==> src/rtl/qpsk_pkg.sv <==
// Shared types and constants for the QPSK transmit mapper.
package qpsk_pkg;

    localparam int unsigned QPSK_AMP_DEFAULT   = 724;
    localparam int unsigned QPSK_SYMS_PER_WORD = 16;
    localparam int unsigned IQ_W               = 11;
    localparam int unsigned WORD_W             = 32;
    localparam int unsigned SYM_W              = 2;
    localparam int unsigned REM_W              = $clog2(QPSK_SYMS_PER_WORD);

    typedef enum logic {
        IDLE = 1'b0,
        SEND = 1'b1
    } state_e;

    typedef logic [SYM_W-1:0]       sym_t;
    typedef logic signed [IQ_W-1:0] iq_t;

    typedef struct packed {
        iq_t ar;
        iq_t ai;
    } iq_pair_t;

endpackage

==> src/rtl/iqmap_qpsk_if.sv <==
// Word-in handshake plus I/Q sample output bundle of the QPSK mapper.
interface iqmap_qpsk_if;
    import qpsk_pkg::*;

    logic              valid_i;
    logic [WORD_W-1:0] data_i;
    logic              ready_o;
    logic              valid_o;
    iq_t               ar;
    iq_t               ai;
    logic              valid_raw;
    sym_t              raw;
    logic              busy;

    modport slave (
        input  valid_i, data_i,
        output ready_o, valid_o, ar, ai, valid_raw, raw, busy
    );

    modport master (
        output valid_i, data_i,
        input  ready_o, valid_o, ar, ai, valid_raw, raw, busy
    );

endinterface

==> src/rtl/qpsk_map.sv <==
// Combinational QPSK constellation lookup: bit0 sets the I sign, bit1 the Q sign.
module qpsk_map
    import qpsk_pkg::*;
#(
    parameter int unsigned AMP = QPSK_AMP_DEFAULT
) (
    input  sym_t     sym_i,
    output iq_pair_t iq_o
);

    localparam iq_t POS = iq_t'(AMP);
    localparam iq_t NEG = -POS;

    always_comb begin
        iq_o.ar = sym_i[0] ? NEG : POS;
        iq_o.ai = sym_i[1] ? NEG : POS;
    end

endmodule

==> src/rtl/iqmap_qpsk.sv <==
// QPSK transmit mapper: serialises 32-bit words LSB pair first into 16 symbols,
// each held for SYM_PERIOD clocks as registered signed I/Q samples.
module iqmap_qpsk
    import qpsk_pkg::*;
#(
    parameter int unsigned AMP        = QPSK_AMP_DEFAULT,
    parameter int unsigned SYM_PERIOD = 1
) (
    input  logic            CLK,
    input  logic            RST,
    iqmap_qpsk_if.slave     bus
);

    localparam int unsigned SREG_W = WORD_W - SYM_W;
    localparam int unsigned PCNT_W = (SYM_PERIOD > 1) ? $clog2(SYM_PERIOD) : 1;
    localparam logic [PCNT_W-1:0] PCNT_LOAD = PCNT_W'(SYM_PERIOD - 1);
    localparam logic [REM_W-1:0]  REM_LOAD  = REM_W'(QPSK_SYMS_PER_WORD - 1);

    state_e            state_q, state_d;
    logic [SREG_W-1:0] sreg_q,  sreg_d;
    logic [REM_W-1:0]  rem_q,   rem_d;
    logic [PCNT_W-1:0] pcnt_q,  pcnt_d;
    logic              valid_q, valid_d;
    iq_pair_t          iq_q,    iq_d;
    sym_t              raw_q,   raw_d;

    logic              ready_c;
    logic              accept_c;
    sym_t              sym_sel_c;
    iq_pair_t          map_iq_c;

    // Ready on idle, or in the final cycle of the last symbol so words stream gaplessly.
    always_comb begin
        ready_c   = (state_q == IDLE) ||
                    ((state_q == SEND) && (rem_q == '0) && (pcnt_q == '0));
        accept_c  = bus.valid_i && ready_c;
        sym_sel_c = accept_c ? bus.data_i[SYM_W-1:0] : sreg_q[SYM_W-1:0];
    end

    qpsk_map #(
        .AMP (AMP)
    ) u_map (
        .sym_i (sym_sel_c),
        .iq_o  (map_iq_c)
    );

    always_ff @(posedge CLK or negedge RST) begin
        if (!RST) begin
            state_q <= IDLE;
            sreg_q  <= '0;
            rem_q   <= '0;
            pcnt_q  <= '0;
            valid_q <= 1'b0;
            iq_q    <= '0;
            raw_q   <= '0;
        end else begin
            state_q <= state_d;
            sreg_q  <= sreg_d;
            rem_q   <= rem_d;
            pcnt_q  <= pcnt_d;
            valid_q <= valid_d;
            iq_q    <= iq_d;
            raw_q   <= raw_d;
        end
    end

    always_comb begin
        state_d = state_q;
        sreg_d  = sreg_q;
        rem_d   = rem_q;
        pcnt_d  = pcnt_q;
        valid_d = 1'b0;
        iq_d    = iq_q;
        raw_d   = raw_q;

        if (accept_c) begin
            state_d = SEND;
            sreg_d  = bus.data_i[WORD_W-1:SYM_W];
            rem_d   = REM_LOAD;
            pcnt_d  = PCNT_LOAD;
            valid_d = 1'b1;
            iq_d    = map_iq_c;
            raw_d   = sym_sel_c;
        end else if (state_q == SEND) begin
            if (pcnt_q != '0) begin
                pcnt_d = pcnt_q - PCNT_W'(1);
            end else if (rem_q != '0) begin
                sreg_d  = {{SYM_W{1'b0}}, sreg_q[SREG_W-1:SYM_W]};
                rem_d   = rem_q - REM_W'(1);
                pcnt_d  = PCNT_LOAD;
                valid_d = 1'b1;
                iq_d    = map_iq_c;
                raw_d   = sym_sel_c;
            end else begin
                // Last symbol done with no follow-on word: drop the carrier.
                state_d = IDLE;
                iq_d    = '0;
                raw_d   = '0;
            end
        end
    end

    assign bus.ready_o   = ready_c;
    assign bus.valid_o   = valid_q;
    assign bus.valid_raw = valid_q;
    assign bus.ar        = iq_q.ar;
    assign bus.ai        = iq_q.ai;
    assign bus.raw       = raw_q;
    assign bus.busy      = (state_q == SEND);

endmodule

==> src/flat_wrapper.sv <==
// flat-port wrapper written by rule: the top's interface ports become plain ports
module iqmap_qpsk_flat import qpsk_pkg::*;
#(
    parameter int unsigned AMP        = QPSK_AMP_DEFAULT,
    parameter int unsigned SYM_PERIOD = 1
)
  (CLK, RST, bus_valid_i, bus_data_i, bus_ready_o, bus_valid_o, bus_ar, bus_ai, bus_valid_raw, bus_raw, bus_busy);
  iqmap_qpsk_if bus_i ();
  input  logic CLK;
  input  logic RST;
  input wire logic [$bits(bus_i.valid_i)-1:0] bus_valid_i;
  input wire logic [$bits(bus_i.data_i)-1:0] bus_data_i;
  output wire logic [$bits(bus_i.ready_o)-1:0] bus_ready_o;
  output wire logic [$bits(bus_i.valid_o)-1:0] bus_valid_o;
  output wire logic [$bits(bus_i.ar)-1:0] bus_ar;
  output wire logic [$bits(bus_i.ai)-1:0] bus_ai;
  output wire logic [$bits(bus_i.valid_raw)-1:0] bus_valid_raw;
  output wire logic [$bits(bus_i.raw)-1:0] bus_raw;
  output wire logic [$bits(bus_i.busy)-1:0] bus_busy;
  assign bus_i.valid_i = bus_valid_i;
  assign bus_i.data_i = bus_data_i;
  assign bus_ready_o = bus_i.ready_o;
  assign bus_valid_o = bus_i.valid_o;
  assign bus_ar = bus_i.ar;
  assign bus_ai = bus_i.ai;
  assign bus_valid_raw = bus_i.valid_raw;
  assign bus_raw = bus_i.raw;
  assign bus_busy = bus_i.busy;
  iqmap_qpsk #(.AMP(AMP), .SYM_PERIOD(SYM_PERIOD)) u_core (.CLK(CLK), .RST(RST), .bus(bus_i));
endmodule
==> config.mk <==
export PLATFORM = ihp-sg13g2
export DESIGN_NAME = iqmap_qpsk_flat
export DESIGN_NICKNAME = d
export VERILOG_FILES = /design/src/rtl/qpsk_pkg.sv /design/src/rtl/iqmap_qpsk_if.sv /design/src/rtl/qpsk_map.sv /design/src/rtl/iqmap_qpsk.sv /design/src/flat_wrapper.sv
export SDC_FILE = /design/constraint.sdc
export NUM_CORES = 1
export LEC_CHECK = 0
export BUFFER_PORTS_ARGS = -buffer_cell sg13g2_buf_2
export CORE_MARGIN = 25
export CORE_UTILIZATION = 50
export DETAILED_ROUTE_END_ITERATION = 10
export PLACE_DENSITY = 0.76
export SETUP_SLACK_MARGIN = 0.05
export SLEW_MARGIN = 15
export SYNTH_ARGS = -nofsm -noshare
export SYNTH_HDL_FRONTEND = slang
export SYNTH_SLANG_ARGS = --single-unit
==> constraint.sdc <==
create_clock -name CLK -period 1.35 [get_ports CLK]
set_input_delay 0.0675 -clock CLK [delete_from_list [all_inputs] [get_ports CLK]]
set_output_delay 0.0675 -clock CLK [all_outputs]
set_load 0.005 [all_outputs]
==> flow_summary.ini, run 1 <==
[outcome]
status = finished, final reports clean

[finish]
finalNonFillerCells = 237
drive_above_1_share_pct = 32.07
final_util_pct = 59.82
area_growth_pct = 13.68
fin_nets = 274
register_area_um2 = 1960
multi_input_area_um2 = 1421
nFillCells = 372
num_antenna_cells = 0

[critical_path]
slowest_stage = or4_2
critPathBufInv = 3
cp_data_arrival_time_ns = 1.15
start_kind = register
cp_max_fo = 8
crit_type = reg -> out
cp.required_ns = 1.28
cpLargestDelayFamily = simple AND/OR/NAND/NOR gates
crit_chain = or4_2 > and2_2 > inv_16 > buf_1 > buf_2
cp_slowest_stage_delay_ns = 0.29
end_kind = primary output

[clocking]
numCtsBuffers = 9
cts-htree-levels = 3
cts_tree = built
clock_path_buffers = 2
cts.sink_count = 40
clk_pin_slew_ns = 0.04
root_buffer = buf_4
post_cts.repair.setup_buffers = 0
clk_latency_ns = 0.22

[synthesis]
yosys_warnings = 1
synth_xor_area_share_pct = 0.7678
syn_area_um2 = 3781
synth-seq-area-share_pct = 51.83
synthCells = 172
synth-simple-area-share_pct = 5.423
synth_cell_type_count = 24
synth_mux_area_share_pct = 27.02
synth-compound-area-share_pct = 4.311
ys_seq_elements = 40
synth_comb_area_leader = multiplexers
syn_avg_cell_area_um2 = 21.98

[power]
total_power_mw = 4.466
power_density_nw_per_um2 = 1039
leakagePower_nw = 207.7
ir_drop_uv = 6654

[sta]
worst_slack_ns = 0.1343
finClkSkew_ns = 0.005997
maxSlewHeadroom_pct = 90.76
tightest_slew_ns = 0.2316
slew_violations = 0
tns_ns = 0
hold_viol = 0
fin_crit_ns = 1.216
fin_crit_sh_pct = 90.05
rsz0062_at_grt = no
setup-violations-final = 0
fmax_mhz = 822.6
drv_fanout = 0

[floorplan]
n_tap_cell = 0
fp.dieW_um = 137.0
io_pins = 63
fp.dieArea_um2 = 18760
placementRows = 22
core_area_um2 = 7185
die_h_um = 137.0
initial_core_util_pct = 52.63

[global_route]
grt_pass1_wl_mm = 10.25
grt_pass1_vias = 1561
antenna_found_initial = 0
grt_usage_pct = 4.907
grt_max_degree = 9
grt.overflow.total = 0

[drt]
drt-initial-drc-count = 40
routed_wl_mm = 6.630
dr.pass1.iters = 4
drc = 0
postRouteAntennaNets = 0
avgViaCountPerCell = 5.684
routedWlPerCell_um = 27.97
vias = 1347

[placed_design]
gp_congestion = 0.5701
port_buffers = 58
dp_slack_ns = 0.1557
place_inst = 228
dp_hpwl_mm = 5.368

[hold_path]
hold_path.class = in -> reg

[flow_run]
cap_viol_max_count = 0
## power by group
group          internal [mW]  switching, mW  total (mW)
combinational          0.895          0.551        1.45
clock                  0.244          0.238       0.482
sequential              2.33          0.213        2.54
## logic make-up after synthesis
family / count (synthesis)
compound gates: 16
xor+xnor: 2
buf+inv: 33
flops: 40
mux: 56
other cells: 1
simple gates: 24
## final cells by class
type | count | share of cell area [%]
multi-input combinational | 98 | 33.05
sequential | 40 | 45.59
timing repair buffer | 83 | 16.59
tie | 4 | 0.6754
inverter | 3 | 1.055
clock buffer | 9 | 3.039
## path summary, 6_finish.rpt
kind	from	to	slack [ns]	cells past startpoint
min in group asynchronous	RST	u_core.sreg_q[21]	0.23	2
min reg2reg	u_core.sreg_q[29]	u_core.sreg_q[29]	0.32	2
max	u_core.rem_q[1]	bus_ready_o	0.13	5
max reg2reg	u_core.rem_q[1]	u_core.sreg_q[23]	0.17	5
min	bus_data_i[30]	u_core.sreg_q[28]	0.02	3
max in group asynchronous	RST	u_core.sreg_q[5]	0.82	3
## layout by cell type (no fill, tap or decap)
| cell | Yosys | routed |
|---|---|---|
| buf_2 | 1 | 61 |
| mux2_1 | 53 | 53 |
| dfrbpq_1 | 40 | 40 |
| buf_1 | 25 | 22 |
| buf_4 | 0 | 9 |
| a22oi_1 | 8 | 8 |
| nand2_1 | 7 | 7 |
| o21ai_1 | 5 | 5 |
| nor2_1 | 4 | 4 |
| tielo | 1 | 4 |
| nor2b_1 | 3 | 3 |
| nand2b_1 | 3 | 3 |
| mux2_2 | 3 | 3 |
| inv_1 | 2 | 2 |
| nor3_1 | 2 | 2 |
| and2_1 | 3 | 2 |
| a21oi_1 | 2 | 2 |
| or4_2 | 1 | 1 |
| and2_2 | 0 | 1 |
| inv_16 | 1 | 1 |
| a21o_1 | 1 | 1 |
| xor2_1 | 1 | 1 |
| xnor2_1 | 1 | 1 |
| nand3_1 | 1 | 1 |
## synth_stat cells
cell / instances / share of area, %
a21oi_1: 2 / 0.48
nor2_1: 4 / 0.77
xor2_1: 1 / 0.38
mux2_1: 53 / 25
nor2b_1: 3 / 0.72
tielo: 1 / 0.19
buf_1: 25 / 4.8
buf_2: 1 / 0.24
xnor2_1: 1 / 0.38
mux2_2: 3 / 1.6
or4_2: 1 / 0.43
nand2_1: 7 / 1.3
a21o_1: 1 / 0.34
dfrbpq_1: 40 / 52
inv_16: 1 / 0.91
and2_1: 3 / 0.72
inv_1: 2 / 0.29
nand3_1: 1 / 0.24
nand2b_1: 3 / 0.72
a22oi_1: 8 / 2.3
buf_8: 1 / 0.62
nor3_1: 2 / 0.48
o21ai_1: 5 / 1.2
buf_16: 3 / 3.6
## sequential cells by signal, summed over array words and instances (netlist names)
register	count
u_core.sreg_q	30
u_core.rem_q	4
u_core.bus.ai	2
u_core.bus.ar	2
u_core.bus.busy	1
u_core.bus.raw	1
## what timing repair did
action	4_1_cts	5_1_grt
resized for setup	0	1
hold buffers	0	0
endpoints found under the setup margin	0	1
## per-stage QoR
step | hold slack, ns | area (um^2)
after floorplan | 0.1645 | 3803
after global placement | 0.2482 | 4166
after detailed placement | 0.2480 | 4166
after CTS | 0.01087 | 4297
after global routing | 0.01200 | 4298
final | 0.02160 | 4298
## per-layer routing
metal,vias up,GRT usage [%],wire length [um]
Metal2,601,10.79,3263
Metal1,737,-,-
Metal4,0,0,41
Metal3,9,8.991,3326
Metal5,-,0,0
## worst min-delay path: cells and delay by family
family | cells | cell delay, ns
buffers and inverters | 1 | 0.06
AO/OA/AOI/OAI | 1 | 0.05
AND/OR/NAND/NOR | 1 | 0.03
Note: power is estimated with default switching activity, not from simulation.
==> run 2: changes to the inputs <==
- PLACE_DENSITY: 0.76 -> 0.73
- SYNTH_HIERARCHICAL: not set -> 1
==> flow_summary.ini, run 2 <==
[outcome]
status = finished, violations left
violations = max-fanout violations

[finish]
final_util_pct = 62.81
multi_input_area_um2 = 1780
area_growth_pct = 19.38
drive_above_1_share_pct = 25.41
num_antenna_cells = 0
nFillCells = 501
fin_nets = 394
register_area_um2 = 2890
final_cell_mix = buf_2 (66), dfrbpq_1 (59), mux2_1 (56)
final_area_um2 = 6281
finalNonFillerCells = 362
largest_register_ffs = 30
mostFrequentLayoutCell = buf_2
regMostFlops = u_core/sreg_q

[synthesis]
syn_avg_cell_area_um2 = 19.78
yosys_warnings = 5
synthTopCellsByArea = dfrbpq_1 (55%), mux2_1 (19%), o21ai_1 (5.0%)
yosys.area.top_type = dfrbpq_1
synth_top_area_share_pct = 54.93
post-synth-top-count-cell = dfrbpq_1
syn_area_um2 = 5262
synth_cell_type_count = 27
synth_common_cells = dfrbpq_1 (59), mux2_1 (56), nand2_1 (29), o21ai_1 (29), inv_1 (28)
synth-seq-area-share_pct = 54.93
yosys_most_used_dff = dfrbpq_1
ys_seq_elements = 59
synthCells = 266

[critical_path]
regToRegSetupSlack_ns = 0.18
crit_chain = nor4_2 > nor2_2 > inv_8 > buf_2 > buf_2
cp.required_ns = 1.28
cp_data_arrival_time_ns = 1.14
start_kind = register
r2r_start = u_core/rem_q[2]
critPathBufInv = 3
timing.critical_path.mode_cell = buf_2
slowest_stage = dfrbpq_1
end_kind = primary output
cp_max_fo = 8
crit_type = reg -> out
timing.rr.end = u_core/bus.ai[9]
cp_slowest_stage_delay_ns = 0.23
cpLargestDelayFamily = simple AND/OR/NAND/NOR gates
reg2reg_depth = 7

[global_route]
grt_usage_pct = 5.300
grt_pass1_vias = 2062
grt_max_degree = 17
use_metal2_pct = 12.71
top_usage_layer = Metal2
grt_pass1_wl_mm = 13.45
grt.overflow.total = 0
metal3_usage_pct = 8.803
grtUsagemetal4_pct = 0.1153
antenna_found_initial = 0

[floorplan]
n_tap_cell = 0
io_pins = 63
fp.dieW_um = 152.6
fp.dieArea_um2 = 23280
core_area_um2 = 10000
initial_core_util_pct = 52.61
placementRows = 26
die_h_um = 152.6

[power]
switching_power_mw = 1.507
p_int_mw = 5.394
leakagePower_nw = 275.1
total_power_mw = 6.901
clockPowerShare_pct = 20.1
p_sw_share_pct = 21.84
power.share.sequential_pct = 54.0
ir_drop_uv = 7527
comb_power_share_pct = 25.9
power_density_nw_per_um2 = 1099

[sta]
slew_violations = 0
fin_crit_sh_pct = 89.47
hold_viol = 0
fmax_mhz = 827.9
worst_slack_ns = 0.1421
rsz0062_at_grt = no
tns_ns = 0
maxSlewHeadroom_pct = 90.74
fin_crit_ns = 1.208
tightest_slew_ns = 0.2321
finClkSkew_ns = 0.004402
setup-violations-final = 0
hold_ws_ns = 0.01865
drv_fanout = 1

[placed_design]
place_inst = 330
place_area_um2 = 5706
gp_congestion = 0.4894
dp_hpwl_mm = 6.806
port_buffers = 62
dp_slack_ns = 0.1675

[drt]
postRouteAntennaNets = 0
vias = 1954
dr.pass1.iters = 4
drt-initial-drc-count = 113
routedWlPerCell_um = 24.09
drc = 0
routed_wl_mm = 8.719
avgViaCountPerCell = 5.398

[clocking]
root_buffer = buf_4
numCtsBuffers = 17
cts.sink_count = 59
clk_pin_slew_ns = 0.03
cts-htree-levels = 4
cts_tree = built
clk_latency_ns = 0.33
clock_path_buffers = 2

[hold_path]
min-delay-start = bus_data_i[22]
min_path_cells = 3
min_to = u_core/sreg_q[20]
hold_path.class = in -> reg

[flow_run]
cap_viol_max_count = 0
[run 2: cell types whose count changed in the layout (fill, tap and decap cells not counted), sizes merged, moves of 2 or more]
| cell | change |
|---|---|
| inv | +33 |
| o21ai | +24 |
| nand2 | +22 |
| buf | +21 |
| dfrbpq | +19 |
| dlygate4sd3 | +9 |
| nor2b | -3 |
| a22oi | -2 |
| mux2 | +2 |
| nand2b | -2 |
| nor3 | -2 |
| or2 | +2 |
| tiehi | +2 |
[run 2: power groups by stage]
stage | clock [mW] | sequential (mW) | combinational [mW]
2_1_floorplan | 0 | 3.68 | 1.57
3_3_place_gp | 0 | 3.74 | 1.76
3_5_place_dp | 0 | 3.75 | 1.79
4_1_cts | 1.41 | 3.74 | 1.81
5_1_grt | 1.50 | 3.79 | 1.99
6_report | 1.38 | 3.73 | 1.79
[run 2: worst reg2reg max path: stages (launching register included)]
cell,delay [ns]
dfrbpq_1,0.23
nor4_2,0.18
buf_1,0.13
o21ai_1,0.10
mux2_1,0.21
inv_2,0.06
inv_1,0.04
o21ai_1,0.08
[run 2: cell type report]
type / instances / share of cell area, %
multi-input cells: 139 / 28.34
inverters: 31 / 2.946
repair buffers: 105 / 15.34
clock inverters: 5 / 0.4333
tie cells: 6 / 0.6932
flip-flops and latches: 59 / 46.01
clock buffers: 17 / 6.239
[run 2: cell families after synthesis]
group | synth area share (%)
xor gates and xnor gates | 0.5517
other | 0.2759
AOI/OAI and AO/OA | 6.858
and+or+nand+nor | 6.345
buffers and inverters | 10.97
muxes | 20.07
DFF | 54.93
[run 2: routing by layer]
layer	vias to the layer above	routed length (um)
Metal5	-	0
Metal4	0	125
Metal3	24	4033
Metal2	845	4559
Metal1	1085	-
[run 2: worst max-delay path by stage]
stage                     from                 to  slack, ns  cells past startpoint
2_1_floorplan  u_core/bus.busy   u_core/bus.ai[6]       0.30                      8
3_3_place_gp   u_core/rem_q[0]  u_core/sreg_q[12]       0.20                      5
3_5_place_dp   u_core/rem_q[0]  u_core/sreg_q[16]       0.17                      5
4_1_cts        u_core/rem_q[2]        bus_ready_o       0.05                      5
5_1_grt        u_core/rem_q[2]        bus_ready_o       0.05                      5
6_report       u_core/rem_q[2]        bus_ready_o       0.14                      5
[run 2: what timing repair did]
action | CTS | global route
setup buffers | 1 | 0
hold buffers | 6 | 3
hold endpoints to repair | 11 | 3
pin swaps | 1 | 0
setup endpoints to repair | 1 | 1
gates resized for setup | 0 | 1
==> run 3: changes to the inputs <==
- SETUP_SLACK_MARGIN: 0.05 -> 0.4
==> flow_summary.ini, run 3 (synthesis results as in run 2) <==
[critical_path]
start_kind = register
end_kind = register
cp_data_arrival_time_ns = 1.30
cp.required_ns = 1.55
cp_max_fo = 5
crit_type = reg -> reg

[clocking]
cts-htree-levels = 4
cts.sink_count = 59
clk_pin_slew_ns = 0.03
root_buffer = buf_4
numCtsBuffers = 17
cts_tree = built
clk_latency_ns = 0.33
clock_path_buffers = 2

[drt]
dr.pass1.iters = 4
vias = 2034
routed_wl_mm = 9.331
postRouteAntennaNets = 0
drt-initial-drc-count = 121
drc = 0
avgViaCountPerCell = 5.176
routedWlPerCell_um = 23.74

[power]
leakagePower_nw = 254.9
power.share.sequential_pct = 49.3
comb_power_share_pct = 30.8
p_sw_share_pct = 22.14
clockPowerShare_pct = 19.9
ir_drop_uv = 16510
p_int_mw = 5.883
switching_power_mw = 1.673
power_density_nw_per_um2 = 1105

[finish]
nFillCells = 461
final_cell_mix = buf_2 (69), mux2_1 (54), dfrbpq_1 (54)
final_area_um2 = 6840
mostFrequentLayoutCell = buf_2
largest_register_ffs = 30
fin_nets = 415
regMostFlops = u_core/sreg_q
drive_above_1_share_pct = 30.03
area_growth_pct = 30.00
num_antenna_cells = 0
final_util_pct = 68.40

[floorplan]
placementRows = 26
io_pins = 63
initial_core_util_pct = 52.61
core_area_um2 = 10000
die_h_um = 152.6
fp.dieW_um = 152.6
n_tap_cell = 0
fp.dieArea_um2 = 23280

[placed_design]
port_buffers = 62
dp_hpwl_mm = 6.936
place_area_um2 = 5710
gp_congestion = 0.5024

[sta]
slew_violations = 0
setup-violations-final = 0
fin_crit_ns = 1.101
fin_crit_sh_pct = 81.58
hold_viol = 0
drv_fanout = 1
tns_ns = 0
fmax_mhz = 908.0
maxSlewHeadroom_pct = 90.94
finClkSkew_ns = 0.004117
tightest_slew_ns = 0.2272
rsz0062_at_grt = yes

[global_route]
antenna_found_initial = 0
grt_pass1_vias = 2210
grt_max_degree = 17
metal3_usage_pct = 9.457
top_usage_layer = Metal2
grt_usage_pct = 5.561
grt.overflow.total = 0
grtUsagemetal4_pct = 0
grt_pass1_wl_mm = 14.20
use_metal2_pct = 13.17

[outcome]
status = finished, violations left
violations = max-fanout violations

[hold_path]
hold_path.class = in -> reg

[flow_run]
cap_viol_max_count = 0
run 3: cell types whose count changed in the layout (fill, tap and decap cells not counted), moves of 4 or more:
cell	change
inv_4	+4
buf_8	+5
dfrbpq_1	-5
dlygate4sd3_1	+10
inv_2	+4
dfrbpq_2	+5
buf_1	+10
inv_1	-8
run 3: repair_timing:
| item | CTS | global route |
|---|---|---|
| pin swaps | 3 | 5 |
| gates resized for setup | 21 | 20 |
| setup buffers | 8 | 5 |
| gates cloned | 0 | 0 |
| endpoints found under the hold margin | 13 | 7 |
| hold buffers | 12 | 7 |
| setup endpoints to repair | 49 | 40 |
run 3: layer usage:
layer / up-vias / wire length, um
Metal5: - / 0
Metal4: 0 / 114
Metal3: 28 / 4322
Metal2: 859 / 4893
Metal1: 1147 / -
run 3: power groups by stage:
stage | clock [mW] | combinational (mW) | sequential (mW)
after global placement | 0 | 1.72 | 3.76
after floorplan | 0 | 1.56 | 3.69
after detailed placement | 0 | 1.78 | 3.77
after global routing | 1.62 | 2.53 | 3.80
after CTS | 1.54 | 2.03 | 3.74
final | 1.51 | 2.33 | 3.73
run 3: worst paths after layout:
check                            startpoint           endpoint  slack [ns]  depth (start not counted)
hold reg to reg            u_core/bus.ar[6]   u_core/bus.ar[6]        0.28                          2
min in group asynchronous               RST  u_core/sreg_q[14]        0.30                          2
setup reg to reg            u_core/rem_q[1]   u_core/bus.ar[7]        0.25                          7
hold / removal                bus_data_i[8]   u_core/sreg_q[6]        0.02                          3
setup / recovery            u_core/rem_q[1]   u_core/bus.ar[7]        0.25                          7
max in group asynchronous               RST   u_core/bus.ai[5]        0.60                          4
run 3: final cells by class:
type,count,area (um^2),share of cell area (%)
sequential,59,2899,42.39
clock inverter,5,27.22,0.3979
clock buffer,27,464.5,6.790
multi-input combinational,139,1784,26.07
inverter,31,214.1,3.130
timing repair buffer,126,1408,20.58
tie,6,43.55,0.6366
run 3: through the flow:
step           hold WS (ns)  instances  setup slack, ns  total power [mW]
5_1_grt           0.0002407        393           0.1816             7.952
6_report            0.02189        393           0.2486             7.556
2_1_floorplan        0.1645        270           0.3217             5.246
3_3_place_gp         0.2557        329           0.2216             5.481
3_5_place_dp         0.2580        329           0.1983             5.556
4_1_cts           0.0007027        381           0.2640             7.311
run 3: critical path: stages (launching register included):
cell,delay (ns)
dfrbpq_2,0.19
nor4_2,0.17
buf_2,0.12
o21ai_1,0.09
mux2_2,0.22
inv_4,0.07
inv_4,0.03
o21ai_1,0.08
